File: src/rtl/hex_display_pkg.sv
// Shared seven-segment constants: active-low glyphs for 0-F and the all-off pattern.
// Bit order is {a,b,c,d,e,f,g}, so segment a is the MSB.
package hex_display_pkg;

  typedef logic [6:0] seg_t;

  localparam seg_t SEG_BLANK = 7'b1111111;

  localparam seg_t GLYPH [16] = '{
    7'b0000001,  // 0
    7'b1001111,  // 1
    7'b0010010,  // 2
    7'b0000110,  // 3
    7'b1001100,  // 4
    7'b0100100,  // 5
    7'b0100000,  // 6
    7'b0001111,  // 7
    7'b0000000,  // 8
    7'b0000100,  // 9
    7'b0001000,  // A
    7'b1100000,  // b
    7'b0110001,  // C
    7'b1000010,  // d
    7'b0110000,  // E
    7'b0111000   // F
  };

endpackage

File: src/rtl/hex_to_seg.sv
// Combinational hex nibble to active-low seven-segment glyph decoder.
module hex_to_seg
  import hex_display_pkg::*;
(
  input  logic [3:0] hex_i,
  output seg_t       seg_o
);

  assign seg_o = GLYPH[hex_i];

endmodule

File: src/rtl/hex_display_scanner.sv
// Multiplexed hex display scanner with frame-synchronous updates, leading-zero blanking,
// per-digit blink, and PWM brightness control.
module hex_display_scanner
  import hex_display_pkg::*;
#(
  parameter int unsigned NUM_DIGITS = 4,
  parameter int unsigned DIV_BITS   = 17,
  parameter int unsigned BLINK_BITS = 6
) (
  input  logic                    clk,
  input  logic                    clr_n,
  input  logic [4*NUM_DIGITS-1:0] x,
  input  logic [NUM_DIGITS-1:0]   dp,
  input  logic [NUM_DIGITS-1:0]   blink,
  input  logic                    lz_blank,
  input  logic [3:0]              bright,
  input  logic                    load,
  output logic                    ready,
  output logic [6:0]              a_to_g,
  output logic                    dp_out,
  output logic [NUM_DIGITS-1:0]   an
);

  localparam int unsigned IdxW = (NUM_DIGITS > 1) ? $clog2(NUM_DIGITS) : 1;
  localparam logic [IdxW-1:0] LastIdx = IdxW'(NUM_DIGITS - 1);
  // Update word layout: {x, dp, blink}
  localparam int unsigned UpdW = 6 * NUM_DIGITS;

  logic [DIV_BITS-1:0]   dwell_q, dwell_d;
  logic [IdxW-1:0]       idx_q, idx_d;
  logic [BLINK_BITS:0]   frame_q, frame_d;
  logic                  dwell_wrap, frame_edge;

  logic [UpdW-1:0]       pend_q, pend_d, disp_q, disp_d;
  logic                  pend_vld_q, pend_vld_d;

  logic [4*NUM_DIGITS-1:0] disp_x;
  logic [NUM_DIGITS-1:0]   disp_dp, disp_blink, lz_mask;
  logic                    lead, blanked;
  logic [3:0]              cur_hex;
  seg_t                    glyph, seg_d, seg_q;
  logic                    dp_out_d, dp_out_q;
  logic [NUM_DIGITS-1:0]   an_d, an_q;

  assign disp_x     = disp_q[UpdW-1 -: 4*NUM_DIGITS];
  assign disp_dp    = disp_q[2*NUM_DIGITS-1 -: NUM_DIGITS];
  assign disp_blink = disp_q[NUM_DIGITS-1:0];

  always_comb begin
    dwell_wrap = &dwell_q;
    frame_edge = dwell_wrap && (idx_q == LastIdx);
    dwell_d    = dwell_q + 1'b1;
    idx_d      = idx_q;
    if (dwell_wrap) begin
      idx_d = (idx_q == LastIdx) ? '0 : idx_q + 1'b1;
    end
    frame_d = frame_edge ? frame_q + 1'b1 : frame_q;
  end

  // A load landing on the frame boundary bypasses pending; otherwise latest load wins.
  always_comb begin
    pend_d     = pend_q;
    pend_vld_d = pend_vld_q;
    disp_d     = disp_q;
    if (frame_edge) begin
      if (load) begin
        disp_d = {x, dp, blink};
      end else if (pend_vld_q) begin
        disp_d = pend_q;
      end
      pend_vld_d = 1'b0;
    end else if (load) begin
      pend_d     = {x, dp, blink};
      pend_vld_d = 1'b1;
    end
  end

  always_comb begin
    lz_mask = '0;
    lead    = 1'b1;
    for (int i = NUM_DIGITS - 1; i >= 0; i--) begin
      lead       = lead & (disp_x[4*i +: 4] == 4'h0);
      lz_mask[i] = lead && (i != 0);
    end
  end

  assign cur_hex = disp_x[4*idx_q +: 4];

  hex_to_seg u_hex_to_seg (
    .hex_i (cur_hex),
    .seg_o (glyph)
  );

  always_comb begin
    blanked  = (lz_blank && lz_mask[idx_q]) || (disp_blink[idx_q] && frame_q[BLINK_BITS]);
    seg_d    = blanked ? SEG_BLANK : glyph;
    dp_out_d = blanked ? 1'b1 : ~disp_dp[idx_q];
    an_d     = '0;
    // Dark on the last dwell cycle so the enable is low while the index moves on.
    if (!dwell_wrap && (dwell_q[DIV_BITS-1 -: 4] <= bright)) begin
      an_d[idx_q] = 1'b1;
    end
  end

  always_ff @(posedge clk or negedge clr_n) begin
    if (!clr_n) begin
      dwell_q    <= '0;
      idx_q      <= '0;
      frame_q    <= '0;
      pend_q     <= '0;
      pend_vld_q <= 1'b0;
      disp_q     <= '0;
      seg_q      <= SEG_BLANK;
      dp_out_q   <= 1'b1;
      an_q       <= '0;
    end else begin
      dwell_q    <= dwell_d;
      idx_q      <= idx_d;
      frame_q    <= frame_d;
      pend_q     <= pend_d;
      pend_vld_q <= pend_vld_d;
      disp_q     <= disp_d;
      seg_q      <= seg_d;
      dp_out_q   <= dp_out_d;
      an_q       <= an_d;
    end
  end

  assign ready  = ~pend_vld_q;
  assign a_to_g = seg_q;
  assign dp_out = dp_out_q;
  assign an     = an_q;

endmodule

File: config.mk
export PLATFORM = asap7
export DESIGN_NAME = hex_display_scanner
export DESIGN_NICKNAME = d
export VERILOG_FILES = /design/src/rtl/hex_display_pkg.sv /design/src/rtl/hex_to_seg.sv /design/src/rtl/hex_display_scanner.sv
export SDC_FILE = /design/constraint.sdc
export NUM_CORES = 1
export LEC_CHECK = 0
export ABC_CLOCK_PERIOD_IN_PS = 490
export BUFFER_PORTS_ARGS = -buffer_cell BUFx3_ASAP7_75t_R
export CORE_MARGIN = 3
export CORE_UTILIZATION = 40
export CORNER = TC
export DETAILED_ROUTE_END_ITERATION = 10
export HOLD_SLACK_MARGIN = 6.0
export PLACE_DENSITY = 0.67
export SYNTH_ARGS = -nofsm -noshare
export SYNTH_HDL_FRONTEND = slang
export SYNTH_SLANG_ARGS = --single-unit
File: constraint.sdc
# times in ps, capacitances in fF
create_clock -name clk -period 490 [get_ports clk]
set_input_delay 0 -clock clk [delete_from_list [all_inputs] [get_ports clk]]
set_output_delay 0 -clock clk [all_outputs]
set_load 3 [all_outputs]
File: asap7_excerpts/config.mk
# From asap7/config.mk (excerpt)
# A value set with ?= is a default, which the design's own settings replace.
export DONT_USE_CELLS          = *x1p*_ASAP7* *xp*_ASAP7*
export DONT_USE_CELLS          += SDF* ICG*
export IO_PLACER_H             ?= M4
export IO_PLACER_V             ?= M5
export PLACE_DENSITY ?= 0.60
export MIN_ROUTING_LAYER       ?= M2
export MIN_CLK_ROUTING_LAYER   ?= M4
export MAX_ROUTING_LAYER       ?= M7
File: asap7_excerpts/tech.lef
# From asap7/lef/asap7_tech_1x_201209.lef (excerpt)
LAYER M2
  TYPE ROUTING ;
  DIRECTION HORIZONTAL ;
  WIDTH 0.018 ;
  PITCH 0.045 0.036 ;
END M2
LAYER M3
  TYPE ROUTING ;
  DIRECTION VERTICAL ;
  PITCH 0.036 ;
  WIDTH 0.018 ;
END M3
LAYER M4
  TYPE ROUTING ;
  DIRECTION HORIZONTAL ;
  PITCH 0.048 ;
  WIDTH 0.024 ;
END M4
LAYER M5
  TYPE ROUTING ;
  DIRECTION VERTICAL ;
  PITCH 0.048 ;
  WIDTH 0.024 ;
END M5
LAYER M6
  TYPE ROUTING ;
  DIRECTION HORIZONTAL ;
  PITCH 0.064 ;
  WIDTH 0.032 ;
END M6
LAYER M7
  TYPE ROUTING ;
  DIRECTION VERTICAL ;
  PITCH 0.064 ;
  WIDTH 0.032 ;
  TYPE ROUTING ;
  DIRECTION VERTICAL ;
END M7
# From asap7/lef/asap7sc7p5t_28_R_1x_220121a.lef (excerpt)
SITE asap7sc7p5t
  CLASS CORE ;
  SIZE 0.054 BY 0.270 ;
END asap7sc7p5t
File: asap7_excerpts/setRC.tcl
# From asap7/setRC.tcl (excerpt)
# kohm/um and fF/um, for estimates until the routed wires are extracted.
set_layer_rc -layer M2 -resistance 4.62311E-02 -capacitance 1.84542E-01
set_layer_rc -layer M3 -resistance 3.63251E-02 -capacitance 1.53955E-01
set_layer_rc -layer M4 -resistance 2.03083E-02 -capacitance 1.89434E-01
set_layer_rc -layer M5 -resistance 1.93005E-02 -capacitance 1.71593E-01
set_layer_rc -layer M6 -resistance 1.18619E-02 -capacitance 1.76146E-01
set_layer_rc -layer M7 -resistance 1.25311E-02 -capacitance 1.47030E-01
set_wire_rc -signal -resistance 3.23151E-02 -capacitance 1.73323E-01
set_wire_rc -clock -resistance 5.13971E-02 -capacitance 1.44549E-01
File: asap7_excerpts/cells.lib
/* An excerpt, not the whole library; the values are those that the flow read. It holds, for a
   selection of cell families, the type with the most total area after synthesis of run 1. Some
   cells of the worst setup path after synthesis of run 1 are included. Delay tables are given for
   some arcs of that path. Of an arc's conditions, only those that set its delay on the path are
   kept. All files have the units and conditions of the first. Everything else is left out. */
/* asap7/lib/NLDM/asap7sc7p5t_INVBUF_RVT_TT_nldm_220122.lib.gz */
library (asap7sc7p5t_INVBUF_RVT_TT_nldm_211120) {
  delay_model : table_lookup;
  capacitive_load_unit (1,ff);
  leakage_power_unit : "1pW";
  time_unit : "1ps";
  voltage_unit : "1V";
  nom_temperature : 25;
  nom_voltage : 0.7;
  operating_conditions (PVT_0P7V_25C) {
    process : 1;
    temperature : 25;
    voltage : 0.7;
  }
  lu_table_template (delay_template_7x7_x1) {
    variable_1 : input_net_transition;
    variable_2 : total_output_net_capacitance;
  }
  cell (BUFx3_ASAP7_75t_R) {
    area : 0.08748;
    pin (Y) {
      direction : output;
      function : "A";
      timing () {
        related_pin : "A";
        timing_sense : positive_unate;
        timing_type : combinational;
        cell_fall (delay_template_7x7_x1) {
          index_1 ("5, 10, 20, 40, 80, 160, 320");
          index_2 ("1.44, 2.88, 5.76, 11.52, 23.04, 46.08, 92.16");
          values ( \
            "16.6395, 18.8667, 22.6254, 29.2754, 41.9648, 67.0208, 116.975", \
            "18.3329, 20.5664, 24.3236, 30.9962, 43.6936, 68.7655, 118.733", \
            "22.0225, 24.2364, 27.9728, 34.4761, 47.1618, 72.2073, 122.171", \
            "28.2286, 30.5576, 34.4179, 41.1153, 53.6814, 78.6843, 128.637", \
            "36.802, 39.3076, 43.3931, 50.3196, 63.009, 88.0221, 137.98", \
            "48.5232, 51.374, 55.7983, 62.9923, 75.8811, 100.929, 150.946", \
            "64.3952, 67.6884, 72.6856, 80.5673, 93.6845, 118.575, 168.232" \
          );
        }
      }
    }
    pin (A) {
      direction : input;
      capacitance : 0.62959;
    }
  }
}
/* asap7/lib/NLDM/asap7sc7p5t_OA_RVT_TT_nldm_211120.lib.gz */
library (asap7sc7p5t_OA_RVT_TT_nldm_211120) {
  cell (OA21x2_ASAP7_75t_R) {
    area : 0.10206;
    leakage_power () {
      value : 177.822;
    }
    pin (Y) {
      direction : output;
      function : "(A1 * B) + (A2 * B)";
    }
    pin (A1) {
      direction : input;
      capacitance : 0.554684;
    }
    pin (A2) {
      direction : input;
      capacitance : 0.584891;
    }
    pin (B) {
      direction : input;
      capacitance : 0.572654;
    }
  }
}
/* asap7/lib/NLDM/asap7sc7p5t_SEQ_RVT_TT_nldm_220123.lib */
library (asap7sc7p5t_SEQ_RVT_TT_nldm_220123) {
  cell (DFFASRHQNx1_ASAP7_75t_R) {
    area : 0.37908;
    leakage_power () {
      value : 288.555;
    }
    pin (QN) {
      direction : output;
      function : "IQN";
    }
    pin (CLK) {
      direction : input;
      capacitance : 0.462899;
    }
    pin (D) {
      direction : input;
      capacitance : 0.561679;
    }
    pin (RESETN) {
      direction : input;
      capacitance : 0.73979;
    }
    pin (SETN) {
      direction : input;
      capacitance : 1.07945;
    }
    ff (IQN,IQNN) {
      clear : "!SETN";
      clocked_on : "CLK";
      next_state : "!D";
      preset : "!RESETN";
    }
  }
}
/* asap7/lib/NLDM/asap7sc7p5t_SIMPLE_RVT_TT_nldm_211120.lib.gz */
library (asap7sc7p5t_SIMPLE_RVT_TT_nldm_211120) {
  lu_table_template (delay_template_7x7_x1) {
    variable_1 : input_net_transition;
    variable_2 : total_output_net_capacitance;
  }
  cell (NAND2x1_ASAP7_75t_R) {
    area : 0.08748;
    leakage_power () {
      value : 91.2355;
    }
    pin (Y) {
      direction : output;
      function : "(!A) + (!B)";
    }
    pin (A) {
      direction : input;
      capacitance : 0.990183;
    }
    pin (B) {
      direction : input;
      capacitance : 0.990331;
    }
  }
  cell (OR3x1_ASAP7_75t_R) {
    area : 0.08748;
    pin (Y) {
      direction : output;
      function : "(A) + (B) + (C)";
      timing () {
        related_pin : "B";
        timing_sense : positive_unate;
        timing_type : combinational;
        cell_fall (delay_template_7x7_x1) {
          index_1 ("5, 10, 20, 40, 80, 160, 320");
          index_2 ("0.72, 1.44, 2.88, 5.76, 11.52, 23.04, 46.08");
          values ( \
            "27.4302, 31.0292, 36.947, 47.2419, 66.3424, 103.807, 178.462", \
            "28.5706, 32.1562, 38.094, 48.3869, 67.5059, 104.964, 179.622", \
            "30.9661, 34.5532, 40.4876, 50.7821, 69.9154, 107.366, 182.025", \
            "35.4464, 39.0772, 45.0603, 55.3883, 74.5117, 111.955, 186.613", \
            "42.1911, 46.0072, 52.2006, 62.8343, 82.1971, 119.682, 194.327", \
            "52.2049, 56.285, 62.7755, 73.5906, 93.0974, 131.046, 205.641", \
            "67.7803, 72.1708, 79.2073, 90.3937, 110.074, 147.822, 223.104" \
          );
        }
      }
    }
    pin (A) {
      direction : input;
      capacitance : 0.591509;
    }
    pin (B) {
      direction : input;
      capacitance : 0.553062;
    }
    pin (C) {
      direction : input;
      capacitance : 0.553348;
    }
  }
  cell (XOR2x2_ASAP7_75t_R) {
    area : 0.16038;
    leakage_power () {
      value : 239.295;
    }
    pin (Y) {
      direction : output;
      function : "(A * !B) + (!A * B)";
      timing () {
        related_pin : "B";
        timing_sense : negative_unate;
        timing_type : combinational;
        when : "A";
        cell_rise (delay_template_7x7_x1) {
          index_1 ("5, 10, 20, 40, 80, 160, 320");
          index_2 ("1.44, 2.88, 5.76, 11.52, 23.04, 46.08, 92.16");
          values ( \
            "32.5345, 36.3248, 42.84, 54.7157, 77.7193, 123.356, 214.509", \
            "34.2749, 38.0655, 44.5554, 56.4433, 79.4343, 125.095, 216.234", \
            "37.7394, 41.5295, 48.0387, 59.902, 82.9035, 128.555, 219.702", \
            "43.6157, 47.4716, 53.9766, 65.8144, 88.7999, 134.452, 225.6", \
            "52.0016, 55.7896, 62.2897, 74.1808, 97.1982, 142.854, 233.986", \
            "63.9462, 67.7605, 74.2719, 86.1931, 109.219, 154.952, 246.014", \
            "81.2097, 85.0174, 91.5746, 103.507, 126.559, 172.199, 263.328" \
          );
        }
      }
    }
    pin (A) {
      direction : input;
      capacitance : 0.920837;
    }
    pin (B) {
      direction : input;
      capacitance : 0.972031;
    }
  }
}
=== Yosys cells after proc, flatten, opt, wreduce, memory -nomap -nowiden ===
Memory sizes are Yosys's and may differ from the RTL's.
Cells that the tools add are included.

* Order comparisons: 4
* Eq/ne operators: 1
* Bitwise gates (word level): 6
* Add/sub/neg operators: 3
* Shifts and indexed selects: 1
* Reduce and logical (&&, ||, !) cells: 15
* Muxes and demuxes: 18

{| class="wikitable"
|+ Operators with widths
! operator !! number
|-
| two-way mux 24 bit || 2
|-
| two-way mux 7 bit || 3
|-
| adder 17 x 1 -> 17 bit (second input constant) || 1
|-
| AND reduction 17 bit || 1
|-
| variable part select 16 x 5 -> 4 bit || 1
|-
| logical NOT 4 bit || 3
|-
| adder 7 x 1 -> 7 bit (second input constant) || 1
|-
| two-way mux 1 bit || 7
|-
| binary-select mux 1 bit (select 2 bit) || 3
|-
| greater-or-equal comparator 5 bit (second input constant) || 1
|-
| logical AND 1 bit || 5
|-
| inverter 4 -> 5 bit || 1
|-
| less-or-equal comparator 4 bit || 1
|-
| two-way mux 4 bit || 1
|-
| AND reduction 2 bit || 2
|-
| nonzero test 2 bit || 2
|-
| < comparator 2 x 3 -> 1 bit (second input constant) || 1
|-
| inverter 1 bit || 3
|-
| adder 2 x 1 -> 2 bit (second input constant) || 1
|-
| bitwise AND 1 bit || 2
|-
| demux 1 bit (select 2 bit) || 1
|-
| equality test 2 bit (second input constant) || 1
|-
| greater-or-equal comparator 2 x 1 -> 1 bit (second input constant) || 1
|-
| two-way mux 2 bit || 1
|-
| other kinds (2) || 2
|}

* Output and inout bits: 13
* Memories: 1
* ROM bits: 112
* Logic and storage cells: 58
* Bits of input ports: 32
* Bits in registers: 87

{| class="wikitable"
|+ Memory list
! name !! depth !! width !! read ports !! clocked after memory_dff !! wr ports !! RTL line !! text
|-
| (name not given) || 16 || 7 || 1 || 0 || 0 || hex_to_seg.sv:9 || <nowiki>assign seg_o = GLYPH[hex_i];</nowiki>
|}

=== Longest topological paths before layout ===
Gate-level depths: netlist of run 1.

* Word-level depth: 8
* Gate-level depth with buffers: 8
* Depth with buffers taken out: 5

=== Cells and area by module ===
Synthesis of run 1 repeated with hierarchy kept, for this count alone.

* Cells, all modules: 412
* Area total of the unflattened synthesis: 65.858 µm²

{| class="wikitable"
|+ By module, submodules not included
! module !! cells each !! area each (µm²) !! instances
|-
| hex_display_scanner || 377 || 62.257 || 1
|-
| hex_to_seg || 35 || 3.601 || 1
|}

=== Worst setup path after synthesis of run 1 ===
No wires, ideal clock.

* Path kind: register -> register
* Start: register dwell_q[0]
* End: register frame_q[4]
* Data required time: 471.1 ps
* Setup slack: 123.2 ps
* Arrival: 348.0 ps
* Buffers on the path: 2
* Library setup time: 18.9 ps
* Cell stages (with the launch flop): 8
* Path through: DFFASRHQNx1 -> OR5x1 -> OR4x2 -> OR3x1 -> BUFx6f -> BUFx3 -> OR3x1 -> XOR2x2

* Word-level cells in the longest chain between the ends: 2

{| class="wikitable"
|+ RTL lines
! element !! RTL line !! text
|-
| start, declared || hex_display_scanner.sv:29 || <nowiki>logic [DIV_BITS-1:0] dwell_q, dwell_d;</nowiki>
|-
| start signal, assigned || hex_display_scanner.sv:117 || <nowiki>dwell_q <= dwell_d;</nowiki>
|-
| AND reduction 17 bit || hex_display_scanner.sv:50 || <nowiki>dwell_wrap = &dwell_q;</nowiki>
|-
| logical AND 1 bit || hex_display_scanner.sv:51 || <nowiki>frame_edge = dwell_wrap && (idx_q == LastIdx);</nowiki>
|-
| end signal, assigned || hex_display_scanner.sv:119 || <nowiki>frame_q <= frame_d;</nowiki>
|-
| end, declared || hex_display_scanner.sv:31 || <nowiki>logic [BLINK_BITS:0] frame_q, frame_d;</nowiki>
|}

No other way between the ends.
A chain may end at the register's enable or synchronous reset.

=== Worst setup path in the final report of run 1 ===
* Start: register dwell_q[0]
* End: register pend_q[22]

* Word-level cells in the longest chain between the ends: 4

{| class="wikitable"
|+ RTL lines
! element !! RTL line !! text
|-
| AND reduction 17 bit || hex_display_scanner.sv:50 ||
|-
| logical AND 1 bit || hex_display_scanner.sv:51 ||
|-
| inverter 1 bit (no source line) || n/a ||
|-
| AND reduction 2 bit (no source line) || n/a ||
|-
| end signal, assigned || hex_display_scanner.sv:120 || <nowiki>pend_q <= pend_d;</nowiki>
|-
| end, declared || hex_display_scanner.sv:34 || <nowiki>logic [UpdW-1:0] pend_q, pend_d, disp_q, disp_d;</nowiki>
|}

No other way between the ends.

=== Cells and area after synthesis of run 1, for the excerpt's cell types ===
{| class="wikitable"
|+ Instances and area
! cell !! number !! area of all instances (µm²)
|-
| DFFASRHQNx1 || 87 || 32.980
|-
| OA21x2 || 45 || 4.593
|-
| NAND2x1 || 33 || 2.887
|-
| XOR2x2 || 14 || 2.245
|-
| OR3x1 || 20 || 1.750
|-
| BUFx3 || 3 || 0.262
|-
| other types (27) || 198 || 21.578
|-
| total || 400 || 66.295
|}

=== Slew, load and delay along the worst setup path after synthesis of run 1 ===
No wires, ideal clock.

* Path kind: register -> register
* Launch clock arrival: 0.0 ps

{| class="wikitable"
|+ Arc by arc
! cell !! timing arc !! edges !! slew at the input (ps) !! fanout !! output load (fF) !! arc delay (ps)
|-
| DFFASRHQNx1 || CLK to QN || rise to fall || 0.0 || 5 || 3.53 || 68.5
|-
| OR5x1 || E to Y || fall to fall || 42.3 || 5 || 3.57 || 66.6
|-
| OR4x2 || C to Y || fall to fall || 36.0 || 6 || 4.53 || 59.9
|-
| OR3x1 || B to Y || fall to fall || 28.4 || 1 || 1.20 || 35.3
|-
| BUFx6f || A to Y || fall to fall || 15.5 || 10 || 8.07 || 23.4
|-
| BUFx3 || A to Y || fall to fall || 13.9 || 10 || 5.82 || 25.8
|-
| OR3x1 || B to Y || fall to fall || 17.6 || 2 || 1.43 || 34.0
|-
| XOR2x2 || B to Y || fall to rise || 17.3 || 1 || 0.56 || 34.5
|}

* Arrival: 348.0 ps
* Data required time: 471.1 ps
* Setup slack: 123.2 ps

==> results of run 1 <==
timing repair:
action / CTS / global route
setup buffers: 0 / 0
endpoints found under the hold margin: 86 / 3
hold buffers: 103 / 1
stage by stage:
stage           util  cell area [sq um]  total power, W  cells  setup WS [ps]
2_1_floorplan      -               70.1        0.000220    486            123
3_3_place_gp   0.472               75.0        0.000236    606            102
3_5_place_dp   0.472               75.0        0.000237    606           98.3
4_1_cts        0.531               84.3        0.000384    725           78.0
5_1_grt        0.531               84.4        0.000398    726           62.6
6_report       0.531               84.4        0.000382    726           72.1
cell families after synthesis:
family,Yosys count,synth area share
XOR/XNOR,18,0.0435
adder cells (fa/ha/maj),3,0.00594
flip-flops,87,0.497
AO/OA/AOI/OAI,131,0.245
buffers and inverters,49,0.0537
AND/OR/NAND/NOR,111,0.154
other,1,0.000660
final cells by class:
| type | count | area [sq um] | share of cell area |
|---|---|---|---|
| clock buffer | 13 | 1.55 | 0.0183 |
| inverter | 24 | 1.05 | 0.0124 |
| tie | 87 | 3.81 | 0.0451 |
| tap | 92 | 2.68 | 0.0318 |
| timing repair buffer | 157 | 12.3 | 0.146 |
| sequential | 87 | 33.0 | 0.391 |
| clock inverter | 3 | 0.292 | 0.00345 |
| multi-input combinational | 263 | 29.7 | 0.352 |
power by group:
group	switching (W)	total (W)	internal (W)
Combinational	0.0000374	0.0000776	0.0000401
Sequential	0.00000780	0.000171	0.000164
Clock	0.0000727	0.000133	0.0000606
Total	0.000118	0.000382	0.000264
per-layer routing:
metal | global-route usage | up-vias
M2 | 0.0995 | 2606
M6 | 0 | 0
M1 | - | 1776
M5 | 0.0168 | 0
M3 | 0.0836 | 204
M7 | 0 | -
M4 | 0.0231 | 25
critical path, stage by stage (launching register included):
cell and delay (ps):
DFFASRHQNx1 80, OR5x1 69, OR4x2 62, OR3x1 49, OA21x2 50, BUFx6f 39, OAI22x1 20, BUFx2 23
registers in the layout, indices dropped and copies added (netlist names):
name / flops
pend_q: 24
an: 4
dp_out: 1
a_to_g: 7
idx_q: 2
disp_q: 24
pend_vld_q: 1
frame_q: 7
dwell_q: 17
cell usage after synthesis, types with 4 or more instances:
master       instances
AND2x2              20
AND3x1               4
AND4x1               7
AO211x2              6
AO21x1               5
AO221x1              4
AOI211x1             4
AOI21x1             19
BUFx2               16
DFFASRHQNx1         87
INVx1               24
NAND2x1             33
NOR2x1               4
OA211x2              8
OA21x2              45
OAI21x1             15
OAI22x1             24
OR2x2                9
OR3x1               20
OR4x1                6
XNOR2x2              4
XOR2x2              14
final timing paths:
check / start / endpoint
worst max-delay path: dwell_q[0] / pend_q[22]
worst min-delay path: clr_n / disp_q[22]
worst max register to register: dwell_q[0] / pend_q[22]
worst min register to register: pend_vld_q / pend_vld_q
max in group asynchronous: clr_n / a_to_g[1]
min in group clk: x[14] / disp_q[22]
==> metrics.md, run 1 <==
| Metric | Value |
|---|---|
| Core Rows | between 40 and 50 |
| Cell Area, Synth | approximately 66 sq um |
| Port buffer count | 44 |
| TNS Setup | 0 ps |
| Yosys cell types | 33 |
| Worst-Margin Slew | about 180 ps |
| Vias per cell | ~6.4 |
| RSZ-0062 raised after global routing | false |
| Seq/Total Area, Yosys | 0.497 |
| First-pass GRT wire length | approximately 2200 um |
| Worst Hold Class | input port to asynchronous set/reset pin |
| M3 wire length | 628 um |
| Final Hold Vio Count | 0 |
| Post_cts resized | 0 |
| Drt first-iter violations | between 100 and 150 |
| Syn_area_per_cell | ~0.17 sq um |
| Largest net degree at the start of global routing | 54 |
| I/O Pins | 45 |
| Commonest non-fill, non-tap cells in the layout | 105 x BUFx2, 87 x DFFASRHQNx1, 87 x TIEHIx1 |
| Clock Path Buffers | 2 |
| Drt pass-1 iters | 2 |
| DP Wirelength | about 910 um |
| Total GRT Usage | 0.0455 |
| Later-pin clock latency in the skew report | about 66 ps |
| Synth Instances | 400 |
| P_leak | about 59 nW |
| DRC viols | 0 |
| Clk sinks | 87 |
| Starting Density | 0.417 |
| # nets final | approximately 660 |
| Wire per inst | roughly 1.8 um |
| Final hold slack | ~2 ps |
| Gpl congestion | about 0.53 |
| Share of cells above drive strength 1 | 0.450 |
| # fillers | 784 |
| Pwr/cell area | roughly 4500 nW/um^2 |
| Max VDD drop | 0.00160 V |
| YS warnings | 1 |
| Worst Path Max Fanout | 17 |
| Die X | about 19 um |
| Syn-to-layout area delta | 27.3% |
| Die H | approximately 19 um |
| Final Max Slew Viols | 0 |
| Maximum clock frequency | around 2400 MHz |
| CP Data Arrival Time | roughly 470 ps |
| Post-DRT Antenna Nets | 0 |
| DR top layer | M5 |
| Antenna Cells | 0 |
| Critical Path End Type | flip-flop |
| Max cap viols | 0 |
| Global route total overflow | 0 |
| Async S/R FF share, synth | 1.00 |
| R2R setup slack | ~72 ps |
| Area share of the largest cell type after synthesis | 0.497 |
| Worst R2R Path Depth | 7 |
| CP required | roughly 540 ps |
| Tcrit/Tclk final | 0.853 |
| M2 Wirelength | approximately 520 um |
| Drt total wl | 1330 um |
| H-tree levels | 3 |
| Startpoint Class | flip-flop |
| Vias | 4611 |
| Final setup fails | 0 |
| CTS tree | done |
| Post-synth top area cell | DFFASRHQNx1 |
| Worst rel slew slack | 0.444 |
| M4 WL post-DR | ~130 um |
| Min Tclk post-route | around 420 ps |
| CTS Buf Count | 9 |
| Vias in the first global route | 4385 |
| Worst Skew | between 4 and 5 ps |
| Worst Setup Path Type | flip-flop to flip-flop |
| Top cells by area, synth | DFFASRHQNx1 50%, OA21x2 6.9%, OAI22x1 5.3% |
| Primary FF master, synth | DFFASRHQNx1 |
| FF+latch count, synth | 87 |
| Die ar. | around 360 sq um |
| Clk slew on worst S/H paths | between 20 and 30 ps |
| Core region area | between 150 and 200 sq um |
| Commonest non-fill, non-tap cell in the layout | BUFx2 |
| Root Buffer | BUFx4 |
| Outcome | finished clean |
(Power assumes the default switching activity.)
==> run 2, diff against run 1 <==
==> constraint.sdc (replaced) <==
# times in ps, capacitances in fF
create_clock -name clk -period 490 [get_ports clk]
set_input_delay 98 -clock clk [delete_from_list [all_inputs] [get_ports clk]]
set_output_delay 98 -clock clk [all_outputs]
set_load 3 [all_outputs]
==> metrics.md, run 2 (synthesis results as in run 1) <==
| Metric | Value |
|---|---|
| Outcome | finished clean |
| DRC viols | 0 (unchanged) |
| Worst-Margin Slew | 210 ps (+32.6 ps) |
| Starting Density | 0.417 (unchanged) |
| Crit path from | dwell_q[0] |
| CP Data Arrival Time | 468 ps (about the same) |
| Global route total overflow | 0 (unchanged) |
| M2 Wirelength | 505 um (-2.1%) |
| Drt first-iter violations | 138 (+22%) |
| H-tree levels | 3 (unchanged) |
| Vias | 4079 (-12%) |
| Worst Setup EP | pend_q[19] |
| Biggest regs | disp_q (24), pend_q (24), dwell_q (17) |
| Commonest non-fill, non-tap cells in the layout | 87 x DFFASRHQNx1, 87 x TIEHIx1, 52 x BUFx3 |
| DP Wirelength | 892 um (-1.8%) |
| Worst rel slew slack | 0.342 (-0.102) |
| Share of cells above drive strength 1 | 0.342 (-0.108) |
| Crit-path slowest cell | DFFASRHQNx1 |
| Final Hold Vio Count | 0 (unchanged) |
| Final hold slack | 50.3 ps (+48.3 ps) |
| P_leak | 51.1 nW (-13%) |
| Post_cts resized | 0 (unchanged) |
| M4 WL post-DR | 135 um (+1.5%) |
| CP bufs+invs | 1 (-1) |
| Critical Path End Type | flip-flop |
| Pwr/cell area | 4820 nW/um^2 (+6.5%) |
| Worst Setup Path Type | flip-flop to flip-flop |
| # fillers | 800 (+2.0%) |
| CP required | 535 ps (-5 ps) |
| Placed insts | 606 (unchanged) |
| Family with the most delay on the worst path | simple AND/OR/NAND/NOR gates |
| Final setup fails | 0 (unchanged) |
| Max VDD drop | 0.00142 V (-11%) |
| Min Tclk post-route | 423 ps (+5.61 ps) |
| Antenna Cells | 0 (unchanged) |
| Port buffer count | 44 (unchanged) |
| Util after Layout | 0.485 (-0.0462) |
| Clock Path Buffers | 2 (unchanged) |
| Worst Skew | 4.77 ps (+0.00943 ps) |
| M3 wire length | 515 um (-18%) |
| Post-CTS Setup Bufs | 0 (unchanged) |
| RSZ-0062 raised after global routing | false |
| Syn-to-layout area delta | 16.2% |
| Worst R2R End | pend_q[19] |
| Final Max Slew Viols | 0 (unchanged) |
| Core region area | 159 sq um (unchanged) |
| CTS Hold Bufs | 0 (-100%) |
| Vias in the first global route | 3820 (-13%) |
| Final Non-Filler Cells | 622 (-14%) |
| # nets final | 557 (-16%) |
| Worst path max stage delay | 80 ps (about the same) |
| Die H | 18.9 um (unchanged) |
| Die X | 18.9 um (unchanged) |
| Largest net degree at the start of global routing | 60 (+11%) |
| Clk sinks | 87 (unchanged) |
| Worst path depth | 6 (-1) |
| Startpoint Class | flip-flop |
| Gpl congestion | 0.533 (+1.1%) |
| TNS Setup | 0 ps (unchanged) |
| Drt total wl | 1180 um (-11%) |
| Worst Path Max Fanout | 24 (+7) |
| Max cap viols | 0 (unchanged) |
| Die ar. | 356 sq um (unchanged) |
| Worst R2R Path Depth | 6 (-1) |
| Later-pin clock latency in the skew report | 66 ps (about the same) |
| CTS Buf Count | 9 (unchanged) |
| Core Rows | 46 (unchanged) |
| Tcrit/Tclk final | 0.864 (+0.0115) |
| Clk slew on worst S/H paths | 28 ps (+2 ps) |
| Maximum clock frequency | 2360 MHz (-1.3%) |
| First-pass GRT wire length | 1950 um (-9.8%) |
| Cell Chain, Critical Path | OR5x1 -> OR4x2 -> OR3x1 -> OA21x2 -> BUFx6f -> OAI22x1 |
| CTS tree | done |
| Worst Hold Class | input port to flip-flop |
| Wire per inst | 1.90 um (+4.1%) |
| R2R setup slack | 67 ps (-6 ps) |
| Total GRT Usage | 0.0411 (-0.00436) |
| Root Buffer | BUFx4 |
| Worst R2R Start | dwell_q[0] |
| Drt pass-1 iters | 4 (+2) |
| I/O Pins | 45 (unchanged) |
| Vias per cell | 6.56 (+3.3%) |
| Post-DRT Antenna Nets | 0 (unchanged) |
## run 2: cell types whose count changed in the layout (fill, tap and decap cells not counted)
cell and delta:
BUFx10 +2, INVx5 +1, INVx6 -1, BUFx8 -2, BUFx6f -1, CKINVDCx5p33 +1
BUFx3 +1, BUFx2 -105
## run 2: report_power, final
| part | total, W | internal (W) | switching (W) |
|---|---|---|---|
| logic | 0.0000609 | 0.0000280 | 0.0000329 |
| registers | 0.000171 | 0.000163 | 0.00000777 |
| clock network | 0.000140 | 0.0000634 | 0.0000762 |
## run 2: metrics by stage
stage	worst slack, ps	cell area, sq um	power, W
floorplan	123	70.1	0.000220
global placement	81.0	74.9	0.000236
detailed placement	74.8	74.9	0.000237
CTS	66.5	77.1	0.000374
global route	51.5	77.1	0.000386
finish	66.5	77.1	0.000372
## run 2: layout make-up
class,instances,area (sq um),share of cell area
Inverter,24,1.05,0.0136
Tie cell,87,3.81,0.0494
Multi-Input combinational cell,263,29.7,0.386
Tap cell,92,2.68,0.0348
Sequential cell,87,33.0,0.428
Clock inverter,4,0.598,0.00776
Timing Repair Buffer,53,4.69,0.0609
Clock buffer,12,1.53,0.0199
## run 2: how the worst min path moves through the flow
| stage | start | end | cells after the start |
|---|---|---|---|
| detailed placement | pend_q[13] | pend_q[13] | 1 |
| global route | x[5] | pend_q[13] | 3 |
| global placement | pend_q[18] | pend_q[18] | 1 |
| floorplan | pend_q[10] | pend_q[10] | 1 |
| CTS | x[1] | pend_q[9] | 3 |
| finish | dp[0] | pend_q[4] | 3 |
## run 2: metal layers
layer | part of all wire | vias to the layer above | GRT usage
M1 | - | 1568 | -
M2 | 0.43 | 2318 | 0.0969
M3 | 0.44 | 174 | 0.0691
M4 | 0.11 | 19 | 0.0264
M5 | 0.023 | 0 | 0.0105
M6 | 0 | 0 | 0
M7 | 0 | - | 0
## run 2: worst register-to-register path, stage by stage (launching register included)
cell and delay [ps]:
DFFASRHQNx1 80, OR5x1 69, OR4x2 62, OR3x1 77, OA21x2 45, BUFx6f 28
OAI22x1 41
==> run 3, diff against run 2 <==
--- a/config.mk
+++ b/config.mk
@@ -6,10 +6,11 @@
 export NUM_CORES = 1
 export LEC_CHECK = 0
 export ABC_CLOCK_PERIOD_IN_PS = 490
-export BUFFER_PORTS_ARGS = -buffer_cell BUFx3_ASAP7_75t_R
+export BUFFER_PORTS_ARGS = -buffer_cell BUFx2_ASAP7_75t_R
 export CORE_MARGIN = 3
 export CORE_UTILIZATION = 40
 export CORNER = TC
+export CTS_BUF_LIST = BUFx8_ASAP7_75t_R
 export DETAILED_ROUTE_END_ITERATION = 10
 export HOLD_SLACK_MARGIN = 6.0
 export PLACE_DENSITY = 0.67
==> metrics.md, run 3 (synthesis results as in run 1) <==
| Metric | Value |
|---|---|
| DRC viols | 0 (unchanged) |
| Post_cts resized | 0 (unchanged) |
| Worst-Margin Slew | 200 ps (-11.0 ps) |
| Clk sinks | 87 (unchanged) |
| Worst Setup Path Type | flip-flop to flip-flop |
| Final Max Slew Viols | 0 (unchanged) |
| Crit-path slowest cell | OR3x1 |
| Hold endpoint | pend_q[12] |
| Outcome | finished clean |
| H-tree levels | 3 (unchanged) |
| Post-DRT Antenna Nets | 0 (unchanged) |
| CTS Buf Count | 9 (unchanged) |
| WHS Path Cells | 1 (-2) |
| Drt first-iter violations | 94 (-32%) |
| Share of cells above drive strength 1 | 0.340 (-0.00189) |
| Vias | 4152 (+1.8%) |
| Port buffer count | 44 (unchanged) |
| TNS Setup | 0 ps (unchanged) |
| Max cap viols | 0 (unchanged) |
| Gpl congestion | 0.527 (-1.1%) |
| DP Wirelength | 898 um (+0.67%) |
| Final Non-Filler Cells | 622 (unchanged) |
| I/O Pins | 45 (unchanged) |
| Drt total wl | 1190 um (+0.68%) |
| Worst R2R End | pend_q[8] |
| Die X | 18.9 um (unchanged) |
| CTS Hold Bufs | 0 (unchanged) |
| Starting Density | 0.417 (unchanged) |
| R2R setup slack | 64 ps (-3 ps) |
| Placed insts | 606 (unchanged) |
| # fillers | 792 (-1.0%) |
| HP Start | pend_q[12] |
| Pwr/cell area | 4960 nW/um^2 (+2.7%) |
| Cell Chain, Critical Path | OR5x1 -> OR4x2 -> OR3x1 -> OA21x2 -> BUFx6f -> OAI22x1 |
| Drt pass-1 iters | 2 (-2) |
| Total power draw | 0.000380 W (+2.1%) |
| Root Buffer | BUFx8 |
| Worst Skew | 3.39 ps (-1.38 ps) |
| Clock power frac | 0.392 (+0.017) |
| Worst R2R Path Depth | 6 (unchanged) |
| Final Hold Vio Count | 0 (unchanged) |
| NetSw | 0.000115 W (-1.4%) |
| Die ar. | 356 sq um (unchanged) |
| Clock Path Buffers | 2 (unchanged) |
| Min Tclk post-route | 426 ps (+2.77 ps) |
| Sw Share | 0.303 (-0.0107) |
| Largest net degree at the start of global routing | 61 (+1.7%) |
| RSZ-0062 raised after global routing | false |
| Biggest regs | disp_q (24), pend_q (24), dwell_q (17) |
| Global route total overflow | 0 (unchanged) |
| Worst Path Max Fanout | 24 (unchanged) |
| Core Rows | 46 (unchanged) |
| CP Data Arrival Time | 458 ps (-10 ps) |
| Die H | 18.9 um (unchanged) |
| Worst R2R Start | dwell_q[0] |
| Util after Layout | 0.482 (-0.00284) |
| Later-pin clock latency in the skew report | 55 ps (-11 ps) |
| CTS tree | done |
| Post-CTS Setup Bufs | 0 (unchanged) |
| Worst rel slew slack | 0.377 (+0.0342) |
| Clk slew on worst S/H paths | 18 ps (-11 ps) |
| Worst Hold Class | flip-flop to flip-flop |
| Vias in the first global route | 3760 (-1.6%) |
| Antenna Cells | 0 (unchanged) |
| Wire per inst | 1.91 um (+0.68%) |
| Core region area | 159 sq um (unchanged) |
| Syn-to-layout area delta | 15.5% |
| Startpoint Class | flip-flop |
| Combinational share of power | 0.155 (-0.009) |
| Total GRT Usage | 0.0407 (-0.000407) |
| CP required | 522 ps (-12 ps) |
| Final hold slack | 56.3 ps (+6.01 ps) |
| Final setup fails | 0 (unchanged) |
| Tcrit/Tclk final | 0.870 (+0.00566) |
| # nets final | 557 (unchanged) |
| Max VDD drop | 0.00159 V (+12%) |
| Maximum clock frequency | 2350 MHz (-0.65%) |
| Commonest non-fill, non-tap cells in the layout | 87 x DFFASRHQNx1, 87 x TIEHIx1, 45 x OA21x2 |
| Worst path max stage delay | 78 ps (-2 ps) |
| Part of the power in registers | 0.454 (-0.007) |
| Critical Path End Type | flip-flop |
| Pint | 0.000264 W (+3.7%) |
| First-pass GRT wire length | 1940 um (-0.61%) |
| P_leak | 50.2 nW (-1.7%) |
| Vias per cell | 6.68 (+1.8%) |
run 3: critical path: cells and delay by family (launching register included):
family,cells,cell delay [ps]
AND/OR/NAND/NOR,3,210
buffers and inverters,1,28
AO/OA/AOI/OAI,2,66
flip-flops,1,76
run 3: cell type report:
| class | count | area, sq um | share of cell area |
|---|---|---|---|
| flip-flops and latches | 87 | 33.0 | 0.431 |
| multi-input cells | 263 | 29.7 | 0.388 |
| repair buffers | 53 | 4.18 | 0.0546 |
| tie cells | 87 | 3.81 | 0.0497 |
| well taps | 92 | 2.68 | 0.0350 |
| clock buffers | 10 | 1.75 | 0.0228 |
| inverters | 24 | 1.05 | 0.0137 |
| clock inverters | 6 | 0.437 | 0.00571 |
run 3: layer usage:
| metal | GRT usage | wire length, um | up-vias |
|---|---|---|---|
| M6 | 0 | 0 | 0 |
| M4 | 0.0255 | 139 | 23 |
| M7 | 0 | 0 | - |
| M3 | 0.0672 | 523 | 165 |
| M2 | 0.0937 | 484 | 2396 |
| M1 | - | - | 1568 |
| M5 | 0.0151 | 44 | 0 |
run 3: power groups by stage:
stage | Combinational, W | Sequential, W | Clock, W
4_1_cts | 0.0000590 | 0.000172 | 0.000151
3_5_place_dp | 0.0000589 | 0.000176 | 0
3_3_place_gp | 0.0000583 | 0.000176 | 0
5_1_grt | 0.0000626 | 0.000173 | 0.000158
2_1_floorplan | 0.0000456 | 0.000175 | 0
6_report | 0.0000587 | 0.000172 | 0.000149
run 3: through the flow:
step / cell area [sq um] / setup WS [ps]
final: 76.6 / 63.8
after detailed placement: 74.4 / 78.5
after floorplan: 70.1 / 123
after global routing: 76.6 / 60.1
after global placement: 74.4 / 83.3
after CTS: 76.6 / 74.2
run 3: worst max-delay path by stage:
stage,from,endpoint,slack [ps],depth (start not counted)
global placement,dwell_q[0],pend_q[15],83,6
CTS,dwell_q[0],disp_q[12],74,6
global route,dwell_q[0],disp_q[19],60,6
finish,dwell_q[0],pend_q[8],64,6
floorplan,dwell_q[0],frame_q[4],123,7
detailed placement,dwell_q[0],disp_q[12],78,6
